$ cat config.mk
export PLATFORM = asap7
export DESIGN_NAME = cw_key_debounce
export DESIGN_NICKNAME = d
export VERILOG_FILES = /design/src/rtl/cw_key_pkg.sv /design/src/rtl/cw_sync2.sv /design/src/rtl/cw_key_debounce.sv
export SDC_FILE = /design/constraint.sdc
export NUM_CORES = 1
export LEC_CHECK = 0
export BUFFER_PORTS_ARGS = -buffer_cell BUFx2_ASAP7_75t_R
export CAP_MARGIN = 10
export CORE_ASPECT_RATIO = 2
export CORE_MARGIN = 1
export CORE_UTILIZATION = 65
export CORNER = BC
export DETAILED_ROUTE_END_ITERATION = 8
export PLACE_DENSITY = 0.87
export SYNTH_ARGS = -nofsm -noshare
export SYNTH_HDL_FRONTEND = slang
export SYNTH_SLANG_ARGS = --single-unit
export TNS_END_PERCENT = 30
$ cat constraint.sdc
# times in ps, capacitances in fF
create_clock -name i_Clk -period 420 [get_ports i_Clk]
set_input_delay 21 -clock i_Clk [delete_from_list [all_inputs] [get_ports i_Clk]]
set_output_delay 21 -clock i_Clk [all_outputs]
set_load 3 [all_outputs]
$ cat src/rtl/cw_key_pkg.sv
// Shared definitions for the push-button debouncer: FSM state encoding and
// default timing constants for a 27 MHz system clock.
package cw_key_pkg;

   typedef enum logic [2:0] {
      ST_IDLE     = 3'd0,
      ST_DB_PRESS = 3'd1,
      ST_HELD     = 3'd2,
      ST_LONG     = 3'd3,
      ST_DB_REL   = 3'd4
   } cw_key_state_t;

   localparam int CW_DB_10MS_27M = 270_000;
   localparam int CW_LONG_2S_27M = 54_000_000;

endpackage

$ cat src/rtl/cw_sync2.sv
// Two-flop synchronizer for an asynchronous pin, with a configurable value
// loaded by the asynchronous active-high reset.
module cw_sync2 #(
   parameter logic RST_VAL = 1'b0
) (
   input  logic i_Clk,
   input  logic i_Rst,
   input  logic d,
   output logic q
);

   logic meta;

   always_ff @(posedge i_Clk or posedge i_Rst) begin
      if (i_Rst) begin
         meta <= RST_VAL;
         q    <= RST_VAL;
      end else begin
         meta <= d;
         q    <= meta;
      end
   end

endmodule

$ cat src/rtl/cw_key_debounce.sv
// Active-low push-button debouncer producing a clean level, press/release
// pulses and, when CW_LONG_PRESS_EN is defined, a long-press pulse and reset request.
module cw_key_debounce
   import cw_key_pkg::*;
#(
   parameter int DEBOUNCE_CYCLES = CW_DB_10MS_27M,
   parameter int LONG_CYCLES     = CW_LONG_2S_27M
) (
   input  logic i_Clk,
   input  logic i_Rst,
   input  logic i_Key_n,
   output logic o_Level,
   output logic o_Press,
   output logic o_Release,
   output logic o_Long,
   output logic o_Rst_Req
);

   localparam int DB_W = $clog2(DEBOUNCE_CYCLES);
   localparam logic [DB_W-1:0] DB_LAST = DB_W'(DEBOUNCE_CYCLES - 1);

   cw_key_state_t   state, state_nxt;
   logic [DB_W-1:0] db_cnt, db_nxt;
   logic            key_s;
   logic            level_nxt, press_nxt, release_nxt;

   // Inverting ahead of the synchronizer lets a reset value of 0 mean "released".
   cw_sync2 #(.RST_VAL(1'b0)) u_sync (
      .i_Clk (i_Clk),
      .i_Rst (i_Rst),
      .d     (~i_Key_n),
      .q     (key_s)
   );

`ifdef CW_LONG_PRESS_EN
   localparam int LG_W = $clog2(LONG_CYCLES);
   // HELD is entered together with o_Press, so o_Long lands LONG_CYCLES later.
   localparam logic [LG_W-1:0] LG_LAST = LG_W'(LONG_CYCLES - 1);

   logic [LG_W-1:0] lg_cnt, lg_nxt;
   logic            long_f, long_f_nxt;
   logic            long_nxt, rst_req_nxt;
`else
   localparam int unused_long_cycles = LONG_CYCLES;
`endif

   always_comb begin
      state_nxt   = state;
      db_nxt      = db_cnt;
      level_nxt   = o_Level;
      press_nxt   = 1'b0;
      release_nxt = 1'b0;
`ifdef CW_LONG_PRESS_EN
      lg_nxt      = lg_cnt;
      long_f_nxt  = long_f;
      long_nxt    = 1'b0;
      rst_req_nxt = o_Rst_Req;
`endif
      case (state)
         ST_IDLE: begin
            if (key_s) begin
               state_nxt = ST_DB_PRESS;
               db_nxt    = '0;
            end
         end
         ST_DB_PRESS: begin
            if (!key_s) begin
               state_nxt = ST_IDLE;
            end else if (db_cnt == DB_LAST) begin
               state_nxt = ST_HELD;
               level_nxt = 1'b1;
               press_nxt = 1'b1;
`ifdef CW_LONG_PRESS_EN
               lg_nxt    = '0;
`endif
            end else begin
               db_nxt = db_cnt + 1'b1;
            end
         end
         ST_HELD: begin
            if (!key_s) begin
               state_nxt = ST_DB_REL;
               db_nxt    = '0;
`ifdef CW_LONG_PRESS_EN
            end else if (lg_cnt == LG_LAST) begin
               state_nxt   = ST_LONG;
               long_nxt    = 1'b1;
               rst_req_nxt = 1'b1;
               long_f_nxt  = 1'b1;
            end else begin
               lg_nxt = lg_cnt + 1'b1;
`endif
            end
         end
`ifdef CW_LONG_PRESS_EN
         ST_LONG: begin
            if (!key_s) begin
               state_nxt = ST_DB_REL;
               db_nxt    = '0;
            end
         end
`endif
         ST_DB_REL: begin
            if (key_s) begin
`ifdef CW_LONG_PRESS_EN
               state_nxt = long_f ? ST_LONG : ST_HELD;
`else
               state_nxt = ST_HELD;
`endif
            end else if (db_cnt == DB_LAST) begin
               state_nxt   = ST_IDLE;
               level_nxt   = 1'b0;
               release_nxt = 1'b1;
`ifdef CW_LONG_PRESS_EN
               rst_req_nxt = 1'b0;
               long_f_nxt  = 1'b0;
`endif
            end else begin
               db_nxt = db_cnt + 1'b1;
            end
         end
         default: begin
            state_nxt = ST_IDLE;
         end
      endcase
   end

   always_ff @(posedge i_Clk or posedge i_Rst) begin
      if (i_Rst) begin
         state     <= ST_IDLE;
         db_cnt    <= '0;
         o_Level   <= 1'b0;
         o_Press   <= 1'b0;
         o_Release <= 1'b0;
      end else begin
         state     <= state_nxt;
         db_cnt    <= db_nxt;
         o_Level   <= level_nxt;
         o_Press   <= press_nxt;
         o_Release <= release_nxt;
      end
   end

`ifdef CW_LONG_PRESS_EN
   always_ff @(posedge i_Clk or posedge i_Rst) begin
      if (i_Rst) begin
         lg_cnt    <= '0;
         long_f    <= 1'b0;
         o_Long    <= 1'b0;
         o_Rst_Req <= 1'b0;
      end else begin
         lg_cnt    <= lg_nxt;
         long_f    <= long_f_nxt;
         o_Long    <= long_nxt;
         o_Rst_Req <= rst_req_nxt;
      end
   end
`else
   assign o_Long    = 1'b0;
   assign o_Rst_Req = 1'b0;
`endif

endmodule
==> results of run 1 <==
==> cells in the mapped netlist (all sizes together) <==
master / n
OR3: 12
AND4: 4
AO32: 10
AOI22: 4
TIEHI: 1
OA21: 9
AND2: 8
OA211: 3
DFFASRHQN: 27
NAND3: 1
AND3: 5
OAI21: 1
NOR3: 2
XNOR2: 1
AOI21: 4
TIELO: 1
OR5: 3
AO21: 8
AO22: 1
AND5: 5
OR4: 5
NOR2: 4
NAND2: 4
XOR2: 1
OR2: 9
BUF: 10
INV: 33
OAI22: 5
OA22: 1
AO221: 1
==> layout by cell type, fill, tap and decap left out, drive strengths merged, types with 5 or more instances in the layout <==
cell type and instances:
OR4 5, OAI22 5, AND3 5, BUF 11, INV 33, TIEHI 27
AND5 5, AO32 10, OR2 9, OR3 12, DFFASRHQN 27, AND2 8
OA21 9, AO21 8
==> layer usage <==
metal,share of wire [%],global-route usage (%),up-vias
M3,61,21.40,107
M1,-,-,675
M7,0,0,-
M4,6.6,1.218,10
M6,0,0,0
M2,30,15.59,999
M5,2.0,2.246,0
==> power by group <==
group / switching (mW) / leakage (nW) / internal [mW] / total [mW]
Combinational: 0.0147 / 9.64 / 0.00898 / 0.0237
Sequential: 0.00313 / 2.76 / 0.0596 / 0.0628
Clock: 0.0279 / 0.174 / 0.0128 / 0.0408
Total: 0.0458 / 12.6 / 0.0814 / 0.127
==> state kept, by name (all words and copies together) (netlist names) <==
register	cells
u_sync.meta	1
db_cnt	19
o_Level	1
o_Press	1
u_sync.q	1
state	3
o_Release	1
==> per-stage QoR <==
stage / cells / util [%]
final: 273 / 76.29
after global routing: 273 / 76.29
after CTS: 273 / 76.29
after detailed placement: 267 / 75.08
after global placement: 267 / 75.08
after floorplan: 210 / -
==> timing repair <==
action,4_1_cts,5_1_grt
gates resized for setup,0,0
hold buffers,2,0
hold endpoints to repair,1,0
==> logic make-up after synthesis <==
| logic type | Yosys count | share of synthesized area (%) |
|---|---|---|
| other | 2 | 0.3552 |
| DFF | 27 | 41.56 |
| buffers and inverters | 43 | 9.236 |
| xor gates and xnor gates | 2 | 1.303 |
| AOI/OAI and AO/OA | 47 | 22.32 |
| and+or+nand+nor | 62 | 25.22 |
==> worst register-to-register path, stage by stage (launching register included) <==
cell	delay, ps
DFFASRHQNx1	58
AND4x1	26
AND5x1	36
AO32x1	70
AO221x2	43
AND2x2	15
==> final timing paths <==
path / start / endpoint / slack (ps) / cells after the start
min in group asynchronous: i_Rst / o_Press / 17 / 2
setup / recovery: db_cnt[16] / db_cnt[3] / 160 / 5
max in group asynchronous: i_Rst / o_Level / 370 / 2
setup reg to reg: db_cnt[16] / db_cnt[3] / 160 / 5
hold / removal: i_Key_n / u_sync.meta / 5 / 4
hold reg to reg: u_sync.meta / u_sync.q / 31 / 1
==> cell type report <==
class	instances	area, sq um
multi-input combinational	111	12.03
inverter	33	1.443
tap	62	1.808
sequential	27	10.24
tie	29	1.268
clock buffer	4	0.2916
timing repair buffer	7	0.5103
fill	183	8.573
==> key figures, run 1 <==
CTS
  • Clock slew at reported path FFs: 34 ps
  • Clock latency of the later-clocked register in the worst-skew pair: 38 ps
  • TritonCTS Buffers: 3
  • Clock Path Buffers: 2
  • TritonCTS clock tree: done
  • Clock root buffer: BUFx2
  • CTS sink count: 27
  • Setup bufs post-CTS: 0
  • H-tree Lvls: 1

Route
  • M2 WL: 135 microns
  • Routed length per instance: 1.667 microns
  • DRC viols: 0
  • Vias: 1791
  • Initial DRT Pass Iterations: 3
  • DR iter-0 viols: 65
  • Routed Antenna Nets: 0
  • M4 wire length: 30 microns
  • WL M3: 279 microns
  • Via density: 6.560
  • WL final: 455 microns

Power and ir drop
  • Static Leak: 12.58 nW
  • Pwr Density: 4612 mW/mm^2
  • VDD IR max: 1.698 mV
  • Final Power: 0.1272 mW

Critical path
  • CP Launch Type: flop
  • CP cell instances: AND4x1, AND5x1, AO32x1, AO221x2, AND2x2
  • CP delay by family, top: compound AO/OA/AOI/OAI gates
  • Slowest-stage cell, CP: AO32x1
  • CP Class: reg2reg
  • Worst EP required: 446 ps
  • CP Capture Type: flop
  • CP bufs+invs: 0
  • CP max stage delay: 69 ps
  • Crit-path max FO: 20
  • Arr. time, crit path: 286 ps

Placed design
  • I/O Buffers: 5
  • Dpl cell area: 27.15 sq um
  • Post-DP HPWL: 342.3 microns
  • Setup WS pre-CTS: 168.4 ps
  • Final Wtd Congestion: 0.5215

Global routing
  • First-pass GRT wire length: 749 microns
  • All-Layer GR Usage: 8.505%
  • Congestion Overflow GR: 0
  • Vias in the first global route: 1676
  • Largest net degree at the start of global routing: 28

Floorplanning
  • Rows: 31
  • Initial Util: 68.11%
  • DIE AREA: 67.99 sq um
  • Die extent in y: 10.70 microns
  • Area of the core: 36.16 sq um
  • # IOs: 8
  • Die width: 6.352 microns

STA
  • Post-Route Setup TNS: 0 ps
  • Fmax: 3.844 GHz
  • Rel. slew slack: 48.07%
  • Slew Viols, Final: 0
  • Setup Skew: 5.120 ps
  • RSZ-0062 raised after global routing: false
  • Period utilization: 61.94%
  • Slew of the pin with the lowest slew margin: 166.2 ps
  • Final hold viol count: 0
  • Fin Hold WS: 5.280 ps
  • Final Setup Violations: 0
  • PnR worst setup slack: 159.9 ps
  • Fin crit period: 260.1 ps

Final layout
  • Post-Layout Inst Area: 27.59 sq um
  • Share of cells above drive strength 1: 23.70%
  • Syn-to-layout area delta: 12.02%
  • Nets: 215
  • Ant. Diodes: 0

Synthesis
  • Top cells by area, synth: DFFASRHQNx1, INVx1, AO32x1
  • Synth top area share: 41.56%
  • Post-Syn Area: 24.63 sq um
  • Synthesis Warnings: 1
  • Post-synth cell types: 36
  • Register area share after synthesis: 41.56%
  • Average size of a mapped cell: 0.1346 sq um
  • Cells after synthesis: 183
  • Leading area contributor after synthesis: DFFASRHQNx1
  • Synth Register Bits: 27

Status
  • Outcome: completed

Worst hold path
  • Hold Path Class: in2reg

Job
  • Total of max-cap violations: 0
(Power assumes the default switching activity.)
==> run 2, diff against run 1 <==
--- a/config.mk
+++ b/config.mk
@@ -5,14 +5,15 @@
 export SDC_FILE = /design/constraint.sdc
 export NUM_CORES = 1
 export LEC_CHECK = 0
+export ABC_AREA = 1
 export BUFFER_PORTS_ARGS = -buffer_cell BUFx2_ASAP7_75t_R
 export CAP_MARGIN = 10
 export CORE_ASPECT_RATIO = 2
 export CORE_MARGIN = 1
-export CORE_UTILIZATION = 65
+export CORE_UTILIZATION = 62
 export CORNER = BC
 export DETAILED_ROUTE_END_ITERATION = 8
-export PLACE_DENSITY = 0.87
+export PLACE_DENSITY = 0.84
 export SYNTH_ARGS = -nofsm -noshare
 export SYNTH_HDL_FRONTEND = slang
 export SYNTH_SLANG_ARGS = --single-unit
==> constraint.sdc (replaced) <==
# times in ps, capacitances in fF
create_clock -name i_Clk -period 245 [get_ports i_Clk]
set_input_delay 12.25 -clock i_Clk [delete_from_list [all_inputs] [get_ports i_Clk]]
set_output_delay 12.25 -clock i_Clk [all_outputs]
set_load 3 [all_outputs]
==> run 2 against run 1 <==
  * Count of clock-buffer cells in the layout unchanged
  * Die area increased by 26%
  * Total power increased to 4.4 times the previous value
  * Worst setup slack got worse by 140 ps
  * Core utilization decreased by 5.7 points
  * Critical path depth increased by 1
  * Routed wire length increased by 17%
==> key figures, run 2 <==
Critical path
  • Critical R2R Capture: state[0]
  • CP Class: reg2reg
  • Crit-path max FO: 8 (-60%)
  • CP delay by family, top: simple AND/OR/NAND/NOR gates
  • Arr. time, crit path: 249 ps (-37 ps)
  • Slowest-stage cell, CP: DFFASRHQNx1
  • R2R setup slack: 22 ps (-138 ps)
  • CP cell instances: NOR2x2, NAND2x2, NOR3x2, AOI22x1, NOR2x2, OAI21x1
  • Worst EP required: 271 ps (-175 ps)
  • CP startpoint: db_cnt[1]
  • Most frequent CP cell: NOR2x2
  • CP Launch Type: flop
  • Critical Path End: state[0]
  • CP bufs+invs: 0 (unchanged)
  • R2r worst-path depth: 6 (+1)
  • CP Capture Type: flop
  • CP max stage delay: 58 ps (-11 ps)
  • Critical Path Stages: 6 (+1)
  • Reg2reg start: db_cnt[1]

Global routing
  • M4 Track Usage GR: 0.9291% (-0.29 points)
  • Largest net degree at the start of global routing: 28 (unchanged)
  • All-Layer GR Usage: 8.146% (-0.36 points)
  • M2 global-route usage: 15.04% (-0.55 points)
  • Grt peak-use layer: M3
  • Vias in the first global route: 2004 (+20%)
  • Congestion Overflow GR: 0 (unchanged)
  • First-pass GRT wire length: 892 microns (+19%)
  • Grt M3 use: 19.85% (-1.5 points)

Placed design
  • Dpl cell area: 34.92 sq um (+29%)
  • Placed cell count: 346 (+30%)
  • I/O Buffers: 5 (unchanged)
  • Post-DP HPWL: 424.4 microns (+24%)
  • Final Wtd Congestion: 0.5282 (+1.3%)

Synthesis
  • Synth top area share: 32.32% (-9.2 points)
  • Cells after synthesis: 244 (+33%)
  • Leading area contributor after synthesis: DFFASRHQNx1
  • Synth Register Bits: 27 (unchanged)
  • Post-synth cell types: 31 (-14%)
  • Main synth FF type: DFFASRHQNx1
  • Average size of a mapped cell: 0.1298 sq um (-3.6%)
  • Most frequent cell after synthesis: OAI21x1
  • Register area share after synthesis: 32.32% (-9.2 points)
  • Synthesis Warnings: 1 (unchanged)
  • Fraction of registers with async set/reset: 100.0% (unchanged)
  • Top post-synthesis cells by count: OAI21x1, NAND2x1, NOR2x1
  • Post-Syn Area: 31.67 sq um (+29%)
  • Top cells by area, synth: DFFASRHQNx1, OAI21x1, NAND2x1

CTS
  • CTS Hold Buffers Added: 3 (+1)
  • Post-CTS Resized: 0 (unchanged)
  • CTS sink count: 27 (unchanged)
  • Setup bufs post-CTS: 0 (unchanged)
  • Clock slew at reported path FFs: 35 ps (about the same)
  • H-tree Lvls: 1 (unchanged)
  • TritonCTS Buffers: 3 (unchanged)
  • TritonCTS clock tree: done
  • Clock Path Buffers: 2 (unchanged)
  • Clock latency of the later-clocked register in the worst-skew pair: 40 ps (+2 ps)
  • Clock root buffer: BUFx2

STA
  • Slew of the pin with the lowest slew margin: 172.7 ps (+6.559 ps)
  • Slew Viols, Final: 0 (unchanged)
  • Rel. slew slack: 46.02% (-2.0 points)
  • Fin crit period: 223.4 ps (-36.79 ps)
  • RSZ-0062 raised after global routing: false
  • Period utilization: 91.17% (+29 points)
  • Post-Route Setup TNS: 0 ps (unchanged)
  • Final Setup Violations: 0 (unchanged)
  • Setup Skew: 4.369 ps (-0.7511 ps)
  • Fmax: 4.477 GHz (+16%)
  • Final hold viol count: 0 (unchanged)

Power and ir drop
  • Int Pwr: 0.2416 mW (+200%)
  • Static Leak: 16.47 nW (+31%)
  • Sequential group share of total power: 29.1% (-20 points)
  • Final Power: 0.5585 mW (+340%)
  • Power share of the combinational group: 57.6% (+39 points)
  • Sw Share: 56.74% (+21 points)
  • Clock power share: 13.4% (-19 points)
  • Pwr Density: 15760 mW/mm^2 (+240%)
  • Sw power: 0.3169 mW (+590%)
  • VDD IR max: 6.554 mV (+290%)

Route
  • DR iter-0 viols: 6 (-91%)
  • DRC viols: 0 (unchanged)
  • Routed length per instance: 1.513 microns (-9.2%)
  • Routed Antenna Nets: 0 (unchanged)
  • Initial DRT Pass Iterations: 3 (unchanged)
  • WL final: 534 microns (+17%)
  • Vias: 2023 (+13%)
  • Via density: 5.731 (-13%)

Final layout
  • Largest reg by FF count: db_cnt
  • Fillers: 288 (+57%)
  • Syn-to-layout area delta: 11.88%
  • Max FFs per register: 19 (unchanged)
  • Nets: 283 (+32%)
  • Share of cells above drive strength 1: 19.35% (-4.3 points)
  • Largest regs: db_cnt (19), state (3)
  • Ant. Diodes: 0 (unchanged)
  • Final std cells w/o fill: 353 (+29%)
  • Most frequent cells in the layout: OAI21x1, NAND2x1, NOR2x1
  • Leading cell type in the layout, fill and taps excluded: OAI21x1
  • Post-Layout Inst Area: 35.43 sq um (+28%)

Floorplanning
  • Die width: 7.053 microns (+11%)
  • # IOs: 8 (unchanged)
  • Area of the core: 50.17 sq um (+39%)
  • Die extent in y: 12.11 microns (+13%)
  • DIE AREA: 85.38 sq um (+26%)
  • Initial Util: 63.12% (-5.0 points)
  • Rows: 37 (+19%)

Job
  • Total of max-cap violations: 0 (unchanged)

Worst hold path
  • Hold Path Class: in2async

Status
  • Outcome: completed
[run 2: worst reg2reg max path, stage by stage, from the launching register on]
cell         delay, ps
DFFASRHQNx1         58
NOR2x2              23
NAND2x2             30
NOR3x2              23
AOI22x1             46
NOR2x2              19
OAI21x1             11
[run 2: cell type report]
class                           count  area, sq um  share of cell area, %
Clock buffer                        4       0.2916                 0.8230
Inverter                           34        1.560                  4.403
Multi-Input combinational cell    170        18.60                  52.51
Sequential cell                    27        10.24                  28.89
Tap cell                           74        2.158                  6.091
Tie cell                           29        1.268                  3.580
Timing Repair Buffer               15        1.312                  3.704
[run 2: power groups by stage]
stage / clock (mW) / sequential, mW / combinational [mW]
after floorplan: 0 / 0.149 / 0.308
after global placement: 0 / 0.165 / 0.317
after detailed placement: 0 / 0.166 / 0.320
after CTS: 0.0743 / 0.162 / 0.321
after global routing: 0.0795 / 0.164 / 0.333
final: 0.0747 / 0.162 / 0.322
[run 2: stage by stage]
stage                     util [%]  setup WS, ps  hold slack [ps]
after floorplan                  -         46.51            5.794
after global placement       69.60         30.59            17.16
after detailed placement     69.60         26.81            17.30
after CTS                    70.62         21.87            5.249
after global routing         70.62         12.31            6.312
final                        70.62         21.64            6.538
[run 2: cell families (layout without fill, tap and decap cells)]
family / after synthesis / count (layout) / share of synthesized area, %
other: 2 / 29 / 0.2762
buffers and inverters: 45 / 53 / 8.656
flip-flops: 27 / 27 / 32.32
adder cells (fa/ha/maj): 1 / 1 / 0.4144
XOR/XNOR: 8 / 8 / 4.052
AND/OR/NAND/NOR: 103 / 103 / 32.92
AO/OA/AOI/OAI: 58 / 58 / 21.36
[run 2: worst min path at each step]
stage	slack, ps	end
after detailed placement	17	u_sync.meta
after global placement	17	u_sync.meta
final	7	db_cnt[7]
after global routing	6	u_sync.meta
after CTS	5	u_sync.meta
after floorplan	6	u_sync.meta
[run 2: layer usage]
layer / share of wire, % / vias up / wire, microns
M4: 4.1 / 12 / 22
M5: 2.6 / 0 / 14
M6: 0 / 0 / 0
M2: 31 / 1136 / 168
M7: 0 / - / 0
M3: 62 / 65 / 329
M1: - / 810 / -
==> run 3, diff against run 2 <==
--- a/config.mk
+++ b/config.mk
@@ -6,14 +6,15 @@
 export NUM_CORES = 1
 export LEC_CHECK = 0
 export ABC_AREA = 1
-export BUFFER_PORTS_ARGS = -buffer_cell BUFx2_ASAP7_75t_R
+export BUFFER_PORTS_ARGS = -buffer_cell BUFx4_ASAP7_75t_R
 export CAP_MARGIN = 10
 export CORE_ASPECT_RATIO = 2
 export CORE_MARGIN = 1
-export CORE_UTILIZATION = 62
+export CORE_UTILIZATION = 50
 export CORNER = BC
+export CTS_CLUSTER_SIZE = 30
 export DETAILED_ROUTE_END_ITERATION = 8
-export PLACE_DENSITY = 0.84
+export PLACE_DENSITY = 0.71
 export SYNTH_ARGS = -nofsm -noshare
 export SYNTH_HDL_FRONTEND = slang
 export SYNTH_SLANG_ARGS = --single-unit
==> run 3 against run 2 <==
  * Critical path depth is the same
  * Via count is 0.84% higher
  * Routed wire length is 4.1% higher
  * Core utilization is 11 points lower
  * Sequential power is essentially flat
  * Clock skew is 2.0 ps lower
  * Sequential share of layout area down 0.79 points
  * Critical path type unchanged
  * Critical endpoint unchanged
  * Largest power group unchanged
  * Highest routed layer unchanged
==> key figures, run 3 (synthesis gave the netlist of run 2 again) <==
Final layout
  • Syn-to-layout area delta: 15.01%
  • Area of the multi-input gates: 18.60 sq um (unchanged)
  • Ant. Diodes: 0 (unchanged)
  • Most frequent cells in the layout: OAI21x1, NAND2x1, NOR2x1
  • Largest reg by FF count: db_cnt
  • Fillers: 376 (+31%)
  • Largest regs: db_cnt (19), state (3)
  • Register area: 10.24 sq um (unchanged)
  • Max FFs per register: 19 (unchanged)
  • Final std cells w/o fill: 367 (+4.0%)
  • Share of cells above drive strength 1: 21.05% (+1.7 points)
  • Nets: 289 (+2.1%)
  • Leading cell type in the layout, fill and taps excluded: OAI21x1

Floorplanning
  • DIE AREA: 101.1 sq um (+18%)
  • # IOs: 8 (unchanged)
  • Die width: 7.627 microns (+8.1%)
  • Rows: 41 (+11%)
  • Die extent in y: 13.25 microns (+9.5%)
  • Area of the core: 61.57 sq um (+23%)
  • Initial Util: 51.43% (-12 points)

STA
  • RSZ-0062 raised after global routing: false
  • Slew Viols, Final: 0 (unchanged)
  • Setup Skew: 2.408 ps (-1.961 ps)
  • Rel. slew slack: 47.72% (+1.7 points)
  • Fmax: 4.484 GHz (+0.14%)
  • Slew of the pin with the lowest slew margin: 167.3 ps (-5.430 ps)
  • Final Setup Violations: 0 (unchanged)
  • Fin Hold WS: 10.10 ps (+3.562 ps)
  • Final hold viol count: 0 (unchanged)
  • Post-Route Setup TNS: 0 ps (unchanged)
  • Period utilization: 91.03% (-0.13 points)
  • Fin crit period: 223.0 ps (-0.3218 ps)

Power and ir drop
  • Pwr Density: 15840 mW/mm^2 (+0.47%)
  • Sw power: 0.3171 mW (about the same)
  • VDD IR max: 7.490 mV (+14%)
  • Sequential group share of total power: 28.1% (-1.0 points)
  • Clock power share: 14.9% (+1.5 points)
  • Sw Share: 54.96% (-1.8 points)
  • Final Power: 0.5769 mW (+3.3%)
  • Int Pwr: 0.2598 mW (+7.5%)
  • Power share of the combinational group: 56.9% (-0.7 points)
  • Static Leak: 17.61 nW (+6.9%)

Route
  • M2 WL: 167 microns (-0.60%)
  • Initial DRT Pass Iterations: 2 (-1)
  • WL M3: 353 microns (+7.3%)
  • Vias: 2040 (+0.84%)
  • WL final: 556 microns (+4.1%)
  • Routed length per instance: 1.515 microns (+0.15%)
  • Via density: 5.559 (-3.0%)
  • M4 wire length: 20 microns (-9.1%)
  • DRC viols: 0 (unchanged)
  • DR iter-0 viols: 14 (+8)
  • Routed Antenna Nets: 0 (unchanged)

Placed design
  • Placed cell count: 360 (+4.0%)
  • Post-DP HPWL: 450.5 microns (+6.1%)
  • I/O Buffers: 5 (unchanged)
  • Final Wtd Congestion: 0.5169 (-2.1%)

Critical path
  • Slowest-stage cell, CP: DFFASRHQNx1
  • Arr. time, crit path: 251 ps (+2 ps)
  • CP Capture Type: flop
  • CP Class: reg2reg
  • CP max stage delay: 56 ps (-3 ps)
  • CP Launch Type: flop
  • CP cell instances: NOR2x2, NAND2x2, NOR3x2, AOI22x1, NOR2x2, OAI21x1
  • R2R setup slack: 22 ps (about the same)
  • Most frequent CP cell: NOR2x2
  • Worst EP required: 273 ps (+2 ps)
  • Crit-path max FO: 8 (unchanged)

Job
  • Total of max-cap violations: 0 (unchanged)

CTS
  • TritonCTS clock tree: done
  • Clock latency of the later-clocked register in the worst-skew pair: 42 ps (about the same)
  • Setup bufs post-CTS: 0 (unchanged)
  • Clock root buffer: BUFx4
  • H-tree Lvls: 1 (unchanged)
  • CTS sink count: 27 (unchanged)
  • TritonCTS Buffers: 3 (unchanged)
  • Clock slew at reported path FFs: 21 ps (-14 ps)
  • Clock Path Buffers: 2 (unchanged)
  • Post-CTS Resized: 0 (unchanged)

Global routing
  • Congestion Overflow GR: 0 (unchanged)
  • First-pass GRT wire length: 941 microns (+5.5%)
  • Vias in the first global route: 2021 (+0.85%)
  • All-Layer GR Usage: 7.358% (-0.79 points)
  • Largest net degree at the start of global routing: 28 (unchanged)

Worst hold path
  • Hold Path Class: in2reg

Status
  • Outcome: completed
[run 3: cell types whose count changed in the layout (fill, tap and decap cells not counted), sizes merged]
cell  before  now
BUF       19   25
[run 3: layout make-up]
class	instances	share of cell area [%]
clock buffers	4	1.041
inverters	34	4.283
multi-input cells	170	51.08
flip-flops and latches	27	28.10
well taps	82	6.565
tie cells	29	3.483
repair buffers	21	5.444
[run 3: final timing paths]
check | start | endpoint | cells after the start
min in group asynchronous | i_Rst | db_cnt[3] | 2
worst max-delay path | db_cnt[1] | state[0] | 6
worst min-delay path | i_Key_n | u_sync.meta | 5
max in group asynchronous | i_Rst | db_cnt[14] | 2
worst max register to register | db_cnt[1] | state[0] | 6
worst min register to register | u_sync.meta | u_sync.q | 1
[run 3: metrics by stage]
step                worst slack [ps]  util [%]  area, sq um
CTS                            24.34     59.15        36.42
detailed placement             26.42     58.18        35.82
global placement               28.72     58.18        35.82
floorplan                      46.51         -        32.85
finish                         21.96     59.15        36.42
global route                   14.13     59.15        36.42
[run 3: timing repair]
item	in CTS	in global routing
hold endpoints to repair	1	0
hold buffers	3	0
setup endpoints to repair	0	0
[run 3: critical path: cells and delay by family, from the launching register on]
kind / cells / cell delay (ps)
compound gates: 2 / 57
simple gates: 4 / 91
flops: 1 / 56
[run 3: per-layer routing]
metal,GRT usage [%],vias up,share of wire (%)
M7,0,-,0
M6,0,0,0
M5,2.563,0,2.5
M4,0.8991,13,3.6
M3,18.44,55,63
M2,13.00,1150,30
M1,-,822,-
[run 3: power groups by stage]
stage / sequential, mW / clock, mW / combinational (mW)
after floorplan: 0.149 / 0 / 0.308
after global placement: 0.165 / 0 / 0.326
after detailed placement: 0.166 / 0 / 0.328
after CTS: 0.162 / 0.0882 / 0.330
after global routing: 0.164 / 0.0929 / 0.342
final: 0.162 / 0.0862 / 0.328
